**config.mk**
```make
export PLATFORM = asap7
export DESIGN_NAME = bcd_seg_scan
export DESIGN_NICKNAME = d
export VERILOG_FILES = /design/src/rtl/bcd_disp_pkg.sv /design/src/rtl/seg7_decode.sv /design/src/rtl/bcd_seg_scan.sv
export SDC_FILE = /design/constraint.sdc
export NUM_CORES = 1
export LEC_CHECK = 0
export ABC_AREA = 1
export BUFFER_PORTS_ARGS = -buffer_cell BUFx2_ASAP7_75t_R
export CAP_MARGIN = 5
export CORE_UTILIZATION = 45
export CORNER = TC
export DETAILED_ROUTE_END_ITERATION = 8
export SKIP_LAST_GASP = 1
export SLEW_MARGIN = 15
export SYNTH_ARGS = -nofsm -noshare
export SYNTH_HDL_FRONTEND = slang
export SYNTH_SLANG_ARGS = --single-unit
```
**constraint.sdc**
```tcl
# times in ps, capacitances in fF
create_clock -name clk -period 408 [get_ports clk]
set_clock_uncertainty 20 [all_clocks]
set_input_delay 81.6 -clock clk [delete_from_list [all_inputs] [get_ports clk]]
set_output_delay 81.6 -clock clk [all_outputs]
set_load 5 [all_outputs]
```
**src/rtl/bcd_disp_pkg.sv**
```systemverilog
// Shared definitions for the multiplexed BCD display.
// Holds the active-low segment patterns ([0]=a .. [6]=g, [7]=dp), the
// digit-index encoding used by the scanner, and a helper that turns an
// index into its active-low digit enable.
package bcd_disp_pkg;

  typedef enum logic [2:0] {
    DIG_ONES = 3'd0,
    DIG_TENS = 3'd1,
    DIG_HUND = 3'd2,
    DIG_THOU = 3'd3,
    DIG_SIGN = 3'd4
  } dig_idx_t;

  localparam logic [7:0] SEG_0     = 8'hC0;
  localparam logic [7:0] SEG_1     = 8'hF9;
  localparam logic [7:0] SEG_2     = 8'hA4;
  localparam logic [7:0] SEG_3     = 8'hB0;
  localparam logic [7:0] SEG_4     = 8'h99;
  localparam logic [7:0] SEG_5     = 8'h92;
  localparam logic [7:0] SEG_6     = 8'h82;
  localparam logic [7:0] SEG_7     = 8'hF8;
  localparam logic [7:0] SEG_8     = 8'h80;
  localparam logic [7:0] SEG_9     = 8'h90;
  localparam logic [7:0] SEG_E     = 8'h86;  // a,d,e,f,g
  localparam logic [7:0] SEG_MINUS = 8'hBF;  // g only
  localparam logic [7:0] SEG_BLANK = 8'hFF;

  localparam logic [4:0] DIG_ALL_OFF = 5'h1F;

  function automatic logic [4:0] dig_enable(input dig_idx_t idx);
    logic [4:0] one_hot;
    one_hot = 5'b00001 << idx;
    return ~one_hot;
  endfunction

endpackage

```
**src/rtl/seg7_decode.sv**
```systemverilog
// Combinational nibble to 7-segment lookup (active-low, dp off).
// Ports: nib - BCD nibble; seg - segment pattern, "E" for nibbles above 9.
module seg7_decode
  import bcd_disp_pkg::*;
(
  input  logic [3:0] nib,
  output logic [7:0] seg
);

  always_comb begin
    seg = SEG_E;
    case (nib)
      4'd0:    seg = SEG_0;
      4'd1:    seg = SEG_1;
      4'd2:    seg = SEG_2;
      4'd3:    seg = SEG_3;
      4'd4:    seg = SEG_4;
      4'd5:    seg = SEG_5;
      4'd6:    seg = SEG_6;
      4'd7:    seg = SEG_7;
      4'd8:    seg = SEG_8;
      4'd9:    seg = SEG_9;
      default: seg = SEG_E;
    endcase
  end

endmodule

```
**src/rtl/bcd_seg_scan.sv**
```systemverilog
// Time-multiplexed driver for a signed 4-digit BCD display plus sign digit.
// Ports:
//   clk, rst    - clock, synchronous active-high reset
//   bcd         - [16] sign, [15:0] four BCD digits (thousands..ones)
//   bcd_vld     - single-cycle strobe qualifying bcd
//   seg         - active-low segments, registered
//   dig_sel     - active-low digit enables [0] ones .. [4] sign, registered
//   frame_done  - pulse on the last cycle of each frame
// Incoming values are buffered in a shadow register and only move to the
// displayed value at the frame boundary, so a frame never mixes two values.
module bcd_seg_scan
  import bcd_disp_pkg::*;
#(
  parameter int unsigned SCAN_DIV = 50000,
  parameter int unsigned GUARD    = 2,
  parameter int unsigned LZ_BLANK = 1
) (
  input  logic        clk,
  input  logic        rst,
  input  logic [16:0] bcd,
  input  logic        bcd_vld,
  output logic [7:0]  seg,
  output logic [4:0]  dig_sel,
  output logic        frame_done
);

  localparam int unsigned    CW        = $clog2(SCAN_DIV);
  localparam logic [CW-1:0]  CNT_LAST  = CW'(SCAN_DIV - 1);
  localparam logic [CW-1:0]  CNT_PRE   = CW'(SCAN_DIV - 2);
  localparam logic [CW-1:0]  CNT_GUARD = CW'(GUARD);
  localparam logic           LZ        = (LZ_BLANK != 0);

  logic [CW-1:0] cnt, cnt_nxt;
  dig_idx_t      idx, idx_nxt;
  logic          slot_end, boundary;

  logic [16:0]   shadow, disp;
  logic          pending;

  logic [3:0]    th, hu, te, on;
  logic          sign, mag_zero;
  logic          blank_th, blank_hu, blank_te, slot_blank;
  logic [3:0]    sel_nib;
  logic [7:0]    dec_seg;
  logic [7:0]    seg_nxt;
  logic [4:0]    dig_nxt;

  // Scan position: divider counter and digit index
  always_comb begin
    slot_end = (cnt == CNT_LAST);
    boundary = slot_end && (idx == DIG_SIGN);
    cnt_nxt  = slot_end ? '0 : cnt + 1'b1;
    idx_nxt  = idx;
    if (slot_end) begin
      case (idx)
        DIG_ONES: idx_nxt = DIG_TENS;
        DIG_TENS: idx_nxt = DIG_HUND;
        DIG_HUND: idx_nxt = DIG_THOU;
        DIG_THOU: idx_nxt = DIG_SIGN;
        default:  idx_nxt = DIG_ONES;
      endcase
    end
  end

  always_ff @(posedge clk) begin
    if (rst) begin
      cnt <= '0;
      idx <= DIG_ONES;
    end else begin
      cnt <= cnt_nxt;
      idx <= idx_nxt;
    end
  end

  // Capture: a strobe on the boundary cycle bypasses the shadow so the
  // value appears in the very next frame and nothing is left pending.
  always_ff @(posedge clk) begin
    if (rst) begin
      shadow  <= '0;
      disp    <= '0;
      pending <= 1'b0;
    end else begin
      if (bcd_vld)
        shadow <= bcd;
      if (boundary) begin
        if (bcd_vld)
          disp <= bcd;
        else if (pending)
          disp <= shadow;
        pending <= 1'b0;
      end else if (bcd_vld) begin
        pending <= 1'b1;
      end
    end
  end

  // Leading-zero blanking; a non-zero nibble (including >9) stops it.
  always_comb begin
    th       = disp[15:12];
    hu       = disp[11:8];
    te       = disp[7:4];
    on       = disp[3:0];
    sign     = disp[16];
    mag_zero = (disp[15:0] == '0);
    blank_th = LZ && (th == 4'd0);
    blank_hu = blank_th && (hu == 4'd0);
    blank_te = blank_hu && (te == 4'd0);

    sel_nib    = on;
    slot_blank = 1'b0;
    case (idx)
      DIG_ONES: begin sel_nib = on; slot_blank = 1'b0;     end
      DIG_TENS: begin sel_nib = te; slot_blank = blank_te; end
      DIG_HUND: begin sel_nib = hu; slot_blank = blank_hu; end
      DIG_THOU: begin sel_nib = th; slot_blank = blank_th; end
      default:  begin sel_nib = on; slot_blank = !(sign && !mag_zero); end
    endcase
  end

  seg7_decode u_dec (
    .nib (sel_nib),
    .seg (dec_seg)
  );

  // A blanked position keeps its digit enable off as well.
  always_comb begin
    seg_nxt = SEG_BLANK;
    dig_nxt = DIG_ALL_OFF;
    if (cnt >= CNT_GUARD && !slot_blank) begin
      seg_nxt = (idx == DIG_SIGN) ? SEG_MINUS : dec_seg;
      dig_nxt = dig_enable(idx);
    end
  end

  // frame_done is registered from the cycle before the boundary so it
  // lines up with the boundary state itself.
  always_ff @(posedge clk) begin
    if (rst) begin
      seg        <= SEG_BLANK;
      dig_sel    <= DIG_ALL_OFF;
      frame_done <= 1'b0;
    end else begin
      seg        <= seg_nxt;
      dig_sel    <= dig_nxt;
      frame_done <= (idx == DIG_SIGN) && (cnt == CNT_PRE);
    end
  end

endmodule

```
== Word-level counts from Yosys, hierarchy flattened ==
Memories as Yosys holds them, arrays and structs flattened.
Index checks and enable logic that the tools add are counted.

* Logic and storage cells: 47
* Register bits after elaboration: 68
* Memories kept: 1
* Input port bits: 20
* Bits in read-only memories: 112

{| class="wikitable"
|+ Memories
! name !! depth !! width !! read ports !! clocked after Yosys merged registers in !! write ports !! line !! RTL
|-
| (name not given) || 16 || 7 || 1 || 0 || 0 || seg7_decode.sv:12 || <nowiki>case (nib)</nowiki>
|}

* Order comparisons: 1
* Bitwise operators: 2
* Reduce and logical (&&, ||, !) cells: 20
* Equality and inequality tests: 6
* Shifts and indexed selects: 1
* Multiplexer cells: 6
* Add/sub/neg operators: 1

{| class="wikitable"
|+ Operator list
! operator !! number
|-
| two-way mux 17 bit || 2
|-
| == test 16 bit (second input constant) || 2
|-
| adder 16 x 1 -> 16 bit (second input constant) || 1
|-
| greater-or-equal comparator 16 x 2 -> 1 bit (second input constant) || 1
|-
| logical NOT 16 bit || 1
|-
| logical NOT 4 bit || 3
|-
| case mux 3 bit (4 select lines) || 1
|-
| case mux 4 bit (3 select lines) || 1
|-
| two-way mux 7 bit || 1
|-
| == test 3 x 2 -> 1 bit (second input constant) || 2
|-
| logical AND 1 bit || 6
|-
| OR reduction 2 bit || 3
|-
| NOT 5 bit || 1
|-
| << shifter 1 x 3 -> 5 bit (first input constant) || 1
|-
| case mux 1 bit (4 select lines) || 1
|-
| == test 3 x 1 -> 1 bit (second input constant) || 1
|-
| == test 3 bit (second input constant) || 1
|-
| logical NOT 1 bit || 3
|-
| logical NOT 3 bit || 1
|-
| OR reduction 3 bit || 1
|-
| AND reduction 2 bit || 1
|-
| nonzero test 2 bit || 1
|-
| NOT 1 bit || 1
|}

== Longest topological paths before layout ==
Gate-level depths: netlist of the first run.

* Depth in word-level cells: 9
* Gate-level depth with buffers: 11
* Gate-level depth less buffers: 10

== Modules after synthesis ==
A second synthesis of the first run with hierarchy kept.

* Cell total of the unflattened synthesis: 442
* Area, all modules: 54.281 um2

{| class="wikitable"
|+ Modules (own cells, without submodules)
! module !! area each (um2) !! sequential area each (um2) !! instances !! cells an instance
|-
| bcd_seg_scan || 51.453 || 19.829 || 1 || 415
|-
| seg7_decode || 2.829 || 0.000 || 1 || 27
|}

== Worst setup path after synthesis of the first run ==
Ideal clock, no wire load.

* Path type: reg-to-reg
* Start: register cnt[1]
* End: register disp[14]
* Data arrival time: 258.2 ps
* Cell stages (with the launch flop): 9
* Slack: 108.3 ps
* Required time: 366.5 ps
* Library setup time: 21.5 ps
* Path buffers: 1
* Cells stage by stage: DFFHQNx1 NOR2x1 NAND2x1 INVx1 NAND2x1 NOR3x1 BUFx3 AO21x1 AOI21x1

* Cells in the longest elaborated chain, start to end: 3

{| class="wikitable"
|+ RTL lines
! item !! line !! RTL
|-
| from (decl) || bcd_seg_scan.sv:33 || <nowiki>logic [CW-1:0] cnt, cnt_nxt;</nowiki>
|-
| from (signal assigned) || bcd_seg_scan.sv:70 || <nowiki>cnt <= cnt_nxt;</nowiki>
|-
| == test 16 bit || bcd_seg_scan.sv:50 || <nowiki>slot_end = (cnt == CNT_LAST);</nowiki>
|-
| logical AND 1 bit || bcd_seg_scan.sv:51 || <nowiki>boundary = slot_end && (idx == DIG_SIGN);</nowiki>
|-
| AND reduction 2 bit (no line) || n/a ||
|-
| to (signal assigned) || bcd_seg_scan.sv:89 || <nowiki>disp <= shadow;</nowiki>
|-
| to (decl) || bcd_seg_scan.sv:37 || <nowiki>logic [16:0] shadow, disp;</nowiki>
|}

No other way between the ends.
A chain may end at the register's enable or synchronous reset.

== Worst setup path after layout of the first run ==
* Start: register idx[2]
* End: register seg[2]

* Cells in the longest elaborated chain, start to end: 6
* Elaborated cells between the ends (all ways): 12
* Classes of those cells: 4 x eq/ne; 2 x mux; 1 x bitwise; 4 x reduce/logical; 1 x memory

{| class="wikitable"
|+ RTL lines
! item !! line !! RTL
|-
| from (decl) || bcd_seg_scan.sv:34 || <nowiki>dig_idx_t idx, idx_nxt;</nowiki>
|-
| from (signal assigned) || bcd_seg_scan.sv:71 || <nowiki>idx <= idx_nxt;</nowiki>
|-
| parallel branches: the longest is 6 deep, another holds memory (16 x 7 bit) || n/a ||
|-
| to (signal assigned) || bcd_seg_scan.sv:143 || <nowiki>seg <= seg_nxt;</nowiki>
|-
| to (decl) || bcd_seg_scan.sv:22 || <nowiki>output logic [7:0] seg,</nowiki>
|}

Parallel ways; which one is timed is not known.

==> reports/qor.yml, run 1 <==
cts_root_buffer: "BUFx4"
timing.slew.headroom_pct: 50.6
path_buf_inv: 3
syn-num-nets: 452
grt_max_degree: 39
wl_um: 767
status: "finished clean"
fin_setup_tns_ps: 0
drc_errors: 0
fillers: 653
dr_total_vias: 3202
async_flop_share_pct: 0
rows: 39
portBuffers: 32
post_drt_via_cell_ratio: 5.91
r2r_cells: 9
place_congestion: 0.530
yosysWarnings: 1
fmax_mhz: 3040
ioPinCount: 34
p_per_area_nw_per_um2: 6360
die_h_um: 12.8
crit_end: "seg[2]$_SDFF_PP1_"
clkSlewWorstSetupHoldPaths_ps: 21
grt_pass1_vias: 3068
ys_types: 28
dr.pass1.iters: 2
synth_top_area_share_pct: 37.3
synthFlopType: "DFFHQNx1"
synth_most_common_cell: "INVx1"
start_kind: "flop"
r2r_start: "idx[2]$_SDFFE_PP0P_"
worstSetupPathType: "flop to flop"
finalNetCount: 479
crit_slowest_cell: "DFFHQNx1"
p_leak_nw: 49.6
endpoint_kind: "flop"
routedWlPerCell_um: 1.42
fin_crit_ps: 329
cp_num_cells: 9
numCtsBuffers: 9
initial_core_util_pct: 46.3
total_power_uw: 365
hold_class: "input port to flop"
cpPeakStageDelay_ps: 90
synth_top_area_cell: "DFFHQNx1"
clk_latency_ps: 62
drive_above_1_share_pct: 20.5
critPathLaunch: "idx[2]$_SDFFE_PP0P_"
worst-endpoint-required_ps: 435
finalCritPeriodShare_pct: 80.7
path_common_cell: "AOI21x1"
drt_iter0_drc: 66
cap_violations: 0
rsz0062_at_grt: "no"
report.final.slew_viol_count: 0
syn-instance-count: 432
gr-total-overflow: 0
grt_pass1_wl_mm: 1.34
die_area_um2: 164
core_um2: 113
critPathArrivalTime_ps: 356
place_hpwl_um: 577
cts_tree: "built"
r2r-end: "seg[2]$_SDFF_PP1_"
ctsHtreeMaxLevel: 3
finalSetupViolCount: 0
ctsHoldBuffers: 0
critPathMaxFanout: 6
yosys-top-cells-count: "INVx1, DFFHQNx1, NAND2x1"
hold_viol: 0
fp.dieW_um: 12.8
ys_seq_area_share_pct: 37.3
rrSetupSlack_ps: 79
n_antenna_cell: 0
ctsLongestPathBuffers: 2
cts_resized: 0
fin_util_pct: 50.7
worstMarginPinSlew_ps: 158
yosys-top-cells-area: "DFFHQNx1, NAND2x1, NOR2x1, NAND3x1, AOI21x1"
path_cells: "INVx5 -> AOI21x1 -> INVx4 -> AND2x4 -> AOI21x1 -> INVx3 -> AOI21x1 -> NOR2x1 -> NAND2x1"
track_usage_pct: 6.15
ys_ff_latch: 67
cts_setup_buffers: 0
syn_area_um2: 52.4
critPathTopFamily: "compound AO/OA/AOI/OAI gates"
numClockSinks: 67
ant_nets: 0
syn2layout_area_growth_pct: 9.52
synth_area_per_cell_um2: 0.121
vdd_drop_max_mv: 2.59
area by class of cell:
type	instances	area [um^2]	area share (%)
tap	78	2.27	3.96
sequential	67	19.5	34.1
timing repair buffer	36	2.80	4.88
tie	1	0.0437	0.0762
inverter	73	3.32	5.79
clock inverter	1	0.0729	0.127
clock buffer	15	1.49	2.59
multi-input combinational	271	27.8	48.5
state kept, by name, summed over array words and instances, names as in the netlist:
signal and flops:
cnt 16, disp 17, frame_done 1, seg 7, shadow 17, dig_sel 5, pending 1, idx 3
how the worst min path moves through the flow:
stage | startpoint | to | slack (ps) | depth (start not counted)
2_1_floorplan | shadow[0]$_SDFFE_PP0P_ | shadow[0]$_SDFFE_PP0P_ | 44 | 2
3_3_place_gp | shadow[4]$_SDFFE_PP0P_ | shadow[4]$_SDFFE_PP0P_ | 45 | 2
3_5_place_dp | shadow[5]$_SDFFE_PP0P_ | shadow[5]$_SDFFE_PP0P_ | 45 | 2
4_1_cts | bcd[2] | shadow[2]$_SDFFE_PP0P_ | 33 | 4
5_1_grt | bcd[9] | shadow[9]$_SDFFE_PP0P_ | 31 | 4
6_report | bcd[2] | shadow[2]$_SDFFE_PP0P_ | 35 | 4
worst register-to-register path, stage by stage, from the launching register on:
cell      delay [ps]
DFFHQNx1          90
INVx5             17
AOI21x1           39
INVx4             19
AND2x4            23
AOI21x1           35
INVx3             15
AOI21x1           24
NOR2x1            20
NAND2x1           13
cells by family (layout without fill, tap and decap cells):
logic type             Yosys count  in the layout  synth area share [%]
AO/OA/AOI/OAI                   93             93                  19.1
AND/OR/NAND/NOR                177            177                  33.7
XOR/XNOR                         1              1                 0.306
flip-flops                      67             67                  37.3
other                            1              1                0.0835
buffers and inverters           93            125                  9.49
per-layer routing:
| layer | vias up | wire (um) | share of wire (%) | global-route usage, % |
|---|---|---|---|---|
| M2 | 1677 | 373 | 49 | 15.3 |
| M4 | 24 | 47 | 6.1 | 2.09 |
| M1 | 1415 | - | - | - |
| M6 | 0 | 0 | 0 | 0 |
| M5 | 0 | 27 | 3.5 | 2.86 |
| M7 | - | 0 | 0 | 0 |
| M3 | 86 | 318 | 41 | 10.3 |
cells in the final DEF, fill, tap and decap left out, drive strengths merged:
| master | count |
|---|---|
| AND2 | 14 |
| AND3 | 10 |
| AND4 | 2 |
| AND5 | 2 |
| AO21 | 20 |
| AOI21 | 33 |
| AOI22 | 1 |
| BUF | 51 |
| DFFHQN | 67 |
| INV | 74 |
| NAND2 | 66 |
| NAND3 | 25 |
| NOR2 | 48 |
| NOR3 | 2 |
| OA21 | 24 |
| OA211 | 1 |
| OAI21 | 12 |
| OAI22 | 2 |
| OR3 | 3 |
| OR4 | 5 |
| TIEHI | 1 |
| XNOR2 | 1 |
power breakdown:
part / internal (mW) / switching, mW / leakage (nW)
Combinational: 0.0135 / 0.0231 / 33.1
Sequential: 0.199 / 0.00200 / 14.8
Clock: 0.0610 / 0.0662 / 1.77
Total: 0.274 / 0.0913 / 49.6
metrics by stage:
stage          area (um^2)  instances  hold slack (ps)  worst slack, ps
2_1_floorplan         52.4        432             43.9              108
3_3_place_gp          55.8        526             45.2             85.4
3_5_place_dp          55.8        526             45.2             80.1
4_1_cts               57.4        542             32.6             78.5
5_1_grt               57.4        542             31.2             66.1
6_report              57.4        542             34.9             78.9
Note: power is estimated with default switching activity, not from simulation.
==> run 2: changes to the inputs <==
--- a/config.mk
+++ b/config.mk
@@ -11,6 +11,7 @@
 export CORE_UTILIZATION = 45
 export CORNER = TC
 export DETAILED_ROUTE_END_ITERATION = 8
+export PLACE_DENSITY = 0.67
 export SKIP_LAST_GASP = 1
 export SLEW_MARGIN = 15
 export SYNTH_ARGS = -nofsm -noshare
==> constraint.sdc (replaced) <==
# times in ps, capacitances in fF
create_clock -name clk -period 275 [get_ports clk]
set_clock_uncertainty 20 [all_clocks]
set_input_delay 55 -clock clk [delete_from_list [all_inputs] [get_ports clk]]
set_output_delay 55 -clock clk [all_outputs]
set_load 5 [all_outputs]
==> reports/qor.yml, run 2 (same netlist as run 1, synthesis figures left out) <==
place_hpwl_um: 633  # was 577 um
path_cells: "INVx5 -> AOI21x1 -> INVx4 -> AND2x4 -> AOI21x1 -> BUFx6f -> AND2x4 -> NOR2x1 -> OAI21x1"  # was INVx5 -> AOI21x1 -> INVx4 -> AND2x4 -> AOI21x1 -> INVx3 -> AOI21x1 -> NOR2x1 -> NAND2x1
cts_tree: "built"  # unchanged
violations: "negative setup slack"
r2r_cells: 9  # unchanged
intPower_uw: 448  # was 274 uW
top_regs: "disp x17, shadow x17, cnt x16"  # unchanged
switchingPower_uw: 144  # was 91.3 uW
wl_um: 865  # was 767 um
place_congestion: 0.529  # was 0.530
mostFrequentLayoutCells: "DFFHQNx1, INVx1, NAND2x1"  # was INVx1, DFFHQNx1, NAND2x1
fin_crit_ps: 291  # was 329 ps
rsz0062_at_grt: "yes"  # was no
clk_latency_ps: 63  # was 62 ps
dr_total_vias: 3510  # was 3,202
grt_max_degree: 36  # was 39
wl_m3_um: 395  # was 318 um
status: "finished with violations"  # was finished clean
start_kind: "flop"  # unchanged
worst_slack_ps: -15.7  # was 78.9 ps
clockPowerShare_pct: 39.7  # was 34.8%
drive_above_1_share_pct: 34.0  # was 20.5%
portBuffers: 32  # unchanged
r2r-end: "seg[3]$_SDFF_PP1_"  # was seg[2]$_SDFF_PP1_
fillers: 577  # was 653
total_power_uw: 592  # was 365 uW
cts_root_buffer: "BUFx4"  # unchanged
ant_nets: 0  # unchanged
endpoint_kind: "flop"  # unchanged
rows: 39  # unchanged
ctsHtreeMaxLevel: 3  # unchanged
syn2layout_area_growth_pct: 25.7  # was 9.52%
layout_commonest_cell: "DFFHQNx1"  # was INVx1
ctsLongestPathBuffers: 2  # unchanged
wl_m2_um: 382  # was 373 um
rrSetupSlack_ps: -16  # was 79 ps
drt_iter0_drc: 73  # was 66
crit_end: "seg[3]$_SDFF_PP1_"  # was seg[2]$_SDFF_PP1_
worstMarginPinSlew_ps: 139  # was 158 ps
timing.slew.headroom_pct: 56.7  # was 50.6%
clkSlewWorstSetupHoldPaths_ps: 24  # was 21 ps
hold_viol: 0  # unchanged
numClockSinks: 67  # unchanged
m4_length_um: 65  # was 47 um
path_buf_inv: 3  # unchanged
n_antenna_cell: 0  # unchanged
grt_pass1_wl_mm: 1.49  # was 1.34 mm
seq_area_um2: 19.5  # unchanged
worst-endpoint-required_ps: 304  # was 435 ps
cpPeakStageDelay_ps: 71  # was 90 ps
report.final.slew_viol_count: 0  # unchanged
hold_class: "input port to flop"  # unchanged
vdd_drop_max_mv: 4.51  # was 2.59 mV
ctsHoldBuffers: 0  # unchanged
die_area_um2: 164  # unchanged
post_drt_via_cell_ratio: 5.74  # was 5.91
finalSetupViolCount: 25  # was 0
fp.dieW_um: 12.8  # unchanged
fin_setup_tns_ps: -118  # was 0 ps
crit_slowest_cell: "DFFHQNx1"  # unchanged
numCtsBuffers: 9  # unchanged
routedWlPerCell_um: 1.42  # about the same
cap_violations: 0  # unchanged
critPathMaxFanout: 5  # was 6
worstSetupPathType: "flop to flop"  # unchanged
critPathLaunch: "idx[2]$_SDFFE_PP0P_"  # unchanged
drc_errors: 0  # unchanged
r2r_start: "idx[2]$_SDFFE_PP0P_"  # unchanged
gr-total-overflow: 0  # unchanged
initial_core_util_pct: 46.3  # unchanged
core_um2: 113  # unchanged
fin_hold_ws_ps: 6.03  # was 34.9 ps
grt_pass1_vias: 3450  # was 3,068
critPathTopFamily: "compound AO/OA/AOI/OAI gates"  # unchanged
pwr-share-seq_pct: 50.2  # was 55.1%
ioPinCount: 34  # unchanged
combPwrFrac_pct: 10.1  # was 10.0%
p_sw_share_pct: 24.3  # was 25.0%
finalNetCount: 548  # was 479
critPathArrivalTime_ps: 320  # was 356 ps
die_h_um: 12.8  # unchanged
multi_input_area_um2: 28.8  # was 27.8 um^2
p_leak_nw: 68.5  # was 49.6 nW
fmax_mhz: 3440  # was 3040 MHz
finalCritPeriodShare_pct: 106  # was 80.7%
cp_num_cells: 9  # unchanged
track_usage_pct: 6.93  # was 6.15%
p_per_area_nw_per_um2: 9000  # was 6360 nW/um^2
dr.pass1.iters: 4  # was 2
run 2: area by class of cell:
cell class,count,share of cell area [%]
clock buffers,14,2.83
clock inverters,2,0.221
inverters,73,5.18
multi-input cells,271,43.7
flip-flops and latches,67,29.7
well taps,78,3.45
tie cells,1,0.0664
repair buffers,105,14.8
run 2: worst min-delay path by stage:
stage                                    endpoint  slack [ps]  cells past startpoint               startpoint
after floorplan            shadow[0]$_SDFFE_PP0P_          44                      2   shadow[0]$_SDFFE_PP0P_
after global placement    shadow[16]$_SDFFE_PP0P_          45                      2  shadow[16]$_SDFFE_PP0P_
after detailed placement   shadow[6]$_SDFFE_PP0P_          45                      2   shadow[6]$_SDFFE_PP0P_
final                     shadow[12]$_SDFFE_PP0P_           6                      4                  bcd[12]
after global routing      shadow[15]$_SDFFE_PP0P_           4                      4                  bcd[15]
after CTS                 shadow[12]$_SDFFE_PP0P_           5                      4                  bcd[12]
run 2: layer usage:
metal  track usage (%)  share of wire [%]  vias up
M1                   -                  -     1552
M2                16.5                 44     1834
M3                12.7                 46      106
M4                2.65                7.5       18
M5                2.23                2.4        0
M6                   0                  0        0
M7                   0                  0        -
run 2: metrics by stage:
step / util (%) / std cells / setup slack [ps] / area, um^2
2_1_floorplan: - / 432 / -14.8 / 52.5
3_3_place_gp: 53.4 / 575 / -15.1 / 60.5
3_5_place_dp: 53.4 / 575 / -20.5 / 60.5
4_1_cts: 56.9 / 602 / -13.2 / 64.4
5_1_grt: 58.2 / 611 / -24.6 / 65.8
6_report: 58.2 / 611 / -15.7 / 65.8
run 2: power by group through the flow:
stage	Sequential (mW)	Combinational, mW	Clock, mW
global route	0.298	0.0632	0.248
detailed placement	0.310	0.0590	0
CTS	0.298	0.0594	0.238
finish	0.298	0.0598	0.235
floorplan	0.310	0.0451	0
global placement	0.309	0.0588	0
run 2: timing repair:
item | in CTS | in global routing
setup buffers | 7 | 9
gates cloned | 4 | 0
gates resized for setup | 19 | 13
endpoints found under the setup margin | 29 | 33
endpoints found under the hold margin | 0 | 0
pin swaps | 12 | 16
run 2: worst register-to-register path, stage by stage, from the launching register on:
cell and delay, ps:
DFFHQNx1 71, INVx5 12, AOI21x1 32, INVx4 16
AND2x4 22, AOI21x1 34, BUFx6f 29, AND2x4 18
NOR2x1 11, OAI21x1 13
==> run 3: changes to the inputs <==
--- a/config.mk
+++ b/config.mk
@@ -16,4 +16,6 @@
 export SLEW_MARGIN = 15
 export SYNTH_ARGS = -nofsm -noshare
 export SYNTH_HDL_FRONTEND = slang
+export SYNTH_HIERARCHICAL = 1
+export SYNTH_MINIMUM_KEEP_SIZE = 0
 export SYNTH_SLANG_ARGS = --single-unit
==> reports/qor.yml, run 3 <==
status: "finished with violations"  # unchanged
violations: "negative setup slack"  # unchanged
worstMarginPinSlew_ps: 144  # was 139 ps
die_area_um2: 169  # was 164 um^2
grt_pass1_wl_mm: 1.49  # about the same
ctsHtreeMaxLevel: 3  # unchanged
critPathTopFamily: "compound AO/OA/AOI/OAI gates"  # unchanged
dr.pass1.iters: 3  # was 4
initial_core_util_pct: 46.1  # was 46.3%
synth_area_per_cell_um2: 0.123  # was 0.121 um^2
syn_area_um2: 54.3  # was 52.4 um^2
layout_commonest_cell: "INVx1"  # was DFFHQNx1
clkSlewWorstSetupHoldPaths_ps: 23  # was 24 ps
dp.cells: 572  # was 575
mostFrequentLayoutCells: "INVx1, DFFHQNx1, NAND2x1"  # was DFFHQNx1, INVx1, NAND2x1
rows: 40  # was 39
timing.slew.headroom_pct: 55.1  # was 56.7%
cap_violations: 0  # unchanged
fmax_mhz: 3290  # was 3440 MHz
finalCritPeriodShare_pct: 110  # was 106%
track_usage_pct: 6.73  # was 6.93%
crit_end: "seg[3]$_SDFF_PP1_"  # unchanged
drive_above_1_share_pct: 36.0  # was 34.0%
ctsHoldBuffers: 0  # unchanged
rrSetupSlack_ps: -29  # was -16 ps
cpPeakStageDelay_ps: 76  # was 71 ps
yosys-top-cells-area: "DFFHQNx1, NAND2x1, NAND3x1, INVx1, NOR2x1"  # was DFFHQNx1, NAND2x1, NOR2x1, NAND3x1, AOI21x1
drt_iter0_drc: 85  # was 73
worst-endpoint-required_ps: 304  # about the same
cp_num_cells: 9  # unchanged
routedWlPerCell_um: 1.44  # was 1.42 um
fp.dieW_um: 13.0  # was 12.8 um
grt_pass1_vias: 3501  # was 3,450
syn-num-nets: 462  # was 452
finalSetupViolCount: 27  # was 25
path_cells: "INVx2 -> AND3x4 -> AO32x1 -> OA22x2 -> NAND2x1 -> AOI21x1 -> NOR2x2 -> INVx2 -> NAND3x1"  # was INVx5 -> AOI21x1 -> INVx4 -> AND2x4 -> AOI21x1 -> BUFx6f -> AND2x4 -> NOR2x1 -> OAI21x1
gr-total-overflow: 0  # unchanged
synth_top_area_cell: "DFFHQNx1"  # unchanged
wl_m3_um: 416  # was 395 um
grt_max_degree: 36  # unchanged
vdd_drop_max_mv: 8.36  # was 4.51 mV
seq_area_um2: 19.8  # was 19.5 um^2
synthFlopType: "DFFHQNx1"  # unchanged
ioPinCount: 34  # unchanged
numClockSinks: 68  # was 67
critPathLaunch: "idx[0]$_SDFFE_PP0P_"  # was idx[2]$_SDFFE_PP0P_
synth_most_common_cell: "INVx1"  # unchanged
die_h_um: 13.0  # was 12.8 um
top_regs: "disp x17, shadow x17, cnt x16"  # unchanged
ys_types: 36  # was 28
crit_slowest_cell: "DFFHQNx1"  # unchanged
ys_ff_latch: 68  # was 67
m4_length_um: 63  # was 65 um
numCtsBuffers: 9  # unchanged
clk_latency_ps: 63  # about the same
dr_total_vias: 3542  # was 3,510
cts_root_buffer: "BUFx4"  # unchanged
start_kind: "flop"  # unchanged
syn-instance-count: 442  # was 432
endpoint_kind: "flop"  # unchanged
n_antenna_cell: 0  # unchanged
async_flop_share_pct: 0  # unchanged
cts_tree: "built"  # unchanged
core_um2: 118  # was 113 um^2
post_drt_via_cell_ratio: 5.90  # was 5.74
fin_util_pct: 56.3  # was 58.2%
critPathMaxFanout: 6  # was 5
r2r_start: "idx[0]$_SDFFE_PP0P_"  # was idx[2]$_SDFFE_PP0P_
wl_um: 865  # unchanged
place_hpwl_um: 629  # was 633 um
hold_class: "input port to flop"  # unchanged
report.final.slew_viol_count: 0  # unchanged
yosysWarnings: 33  # was 1
dp_slack_ps: -34.1  # was -20.5 ps
drc_errors: 0  # unchanged
worst_slack_ps: -28.6  # was -15.7 ps
critPathArrivalTime_ps: 332  # was 320 ps
r2r-end: "seg[3]$_SDFF_PP1_"  # unchanged
ys_seq_area_share_pct: 36.5  # was 37.3%
synth_top_area_share_pct: 36.5  # was 37.3%
path_buf_inv: 2  # was 3
fin_setup_tns_ps: -306  # was -118 ps
finalNetCount: 535  # was 548
ant_nets: 0  # unchanged
multi_input_area_um2: 30.6  # was 28.8 um^2
p_per_area_nw_per_um2: 9060  # was 9000 nW/um^2
place_congestion: 0.572  # was 0.529
syn2layout_area_growth_pct: 22.2  # was 25.7%
finalNonFillerCells: 600  # was 611
worstSetupPathType: "flop to flop"  # unchanged
p_leak_nw: 65.7  # was 68.5 nW
routed.top_layer: "M5"  # unchanged
portBuffers: 33  # was 32
path_common_cell: "INVx2"
yosys-top-cells-count: "INVx1, DFFHQNx1, NAND2x1"  # unchanged
rsz0062_at_grt: "yes"  # unchanged
wl_m2_um: 365  # was 382 um
ctsLongestPathBuffers: 2  # unchanged
r2r_cells: 9  # unchanged
fillers: 600  # was 577
fin_crit_ps: 304  # was 291 ps
hold_viol: 0  # unchanged
run 3: metrics by stage:
stage | power [mW] | instance area (um^2) | hold slack (ps)
floorplan | 0.363 | 54.5 | 38.4
global placement | 0.375 | 60.8 | 43.4
detailed placement | 0.376 | 60.8 | 43.2
CTS | 0.598 | 63.5 | 4.30
global route | 0.616 | 66.3 | 2.36
finish | 0.601 | 66.3 | 5.78
run 3: how the worst min path moves through the flow:
stage                             from                      to  slack [ps]  cells after the start
global route                    bcd[3]  shadow[3]$_SDFFE_PP0P_           2                      4
detailed placement  cnt[14]$_SDFF_PP0_      cnt[14]$_SDFF_PP0_          43                      1
floorplan           cnt[14]$_SDFF_PP0_      cnt[14]$_SDFF_PP0_          38                      1
finish                          bcd[6]  shadow[6]$_SDFFE_PP0P_           6                      4
global placement    cnt[14]$_SDFF_PP0_      cnt[14]$_SDFF_PP0_          43                      1
CTS                             bcd[5]  shadow[5]$_SDFFE_PP0P_           4                      4
run 3: layout make-up:
class,instances,share of cell area [%]
flip-flops and latches,68,29.9
well taps,80,3.52
clock buffers,14,2.75
inverters,86,5.98
tie cells,1,0.0659
repair buffers,84,11.4
multi-input cells,265,46.1
clock inverters,2,0.220
run 3: timing repair:
action | 4_1_cts | 5_1_grt
cloned | 3 | 1
setup buffers | 3 | 5
endpoints found under the hold margin | 0 | 0
resized for setup | 9 | 22
pin swaps | 9 | 10
setup endpoints to repair | 25 | 33
run 3: routing by layer:
layer | track usage, % | up-vias
M5 | 2.25 | 0
M4 | 2.94 | 21
M3 | 12.7 | 131
M7 | 0 | -
M1 | - | 1520
M6 | 0 | 0
M2 | 15.2 | 1870
run 3: power breakdown:
part	total (mW)	internal (mW)	switching [mW]
registers	0.302	0.300	0.00237
clock network	0.231	0.126	0.105
logic	0.0678	0.0255	0.0423
total	0.601	0.452	0.149
run 3: cells by family (layout without fill, tap and decap cells):
group                     count (synthesis)  after routing  share of synthesized area (%)
AOI/OAI and AO/OA                        90             90                           18.0
xor gates and xnor gates                  1              1                          0.295
buffers and inverters                   108            186                           11.3
DFF                                      68             68                           36.5
other                                     1              1                         0.0806
and+or+nand+nor                         174            174                           33.8
run 3: tightest hold or removal path, stage by stage:
cell and delay (ps):
BUFx2 15, NAND2x1 8, OA21x2 19, NOR2x1 8
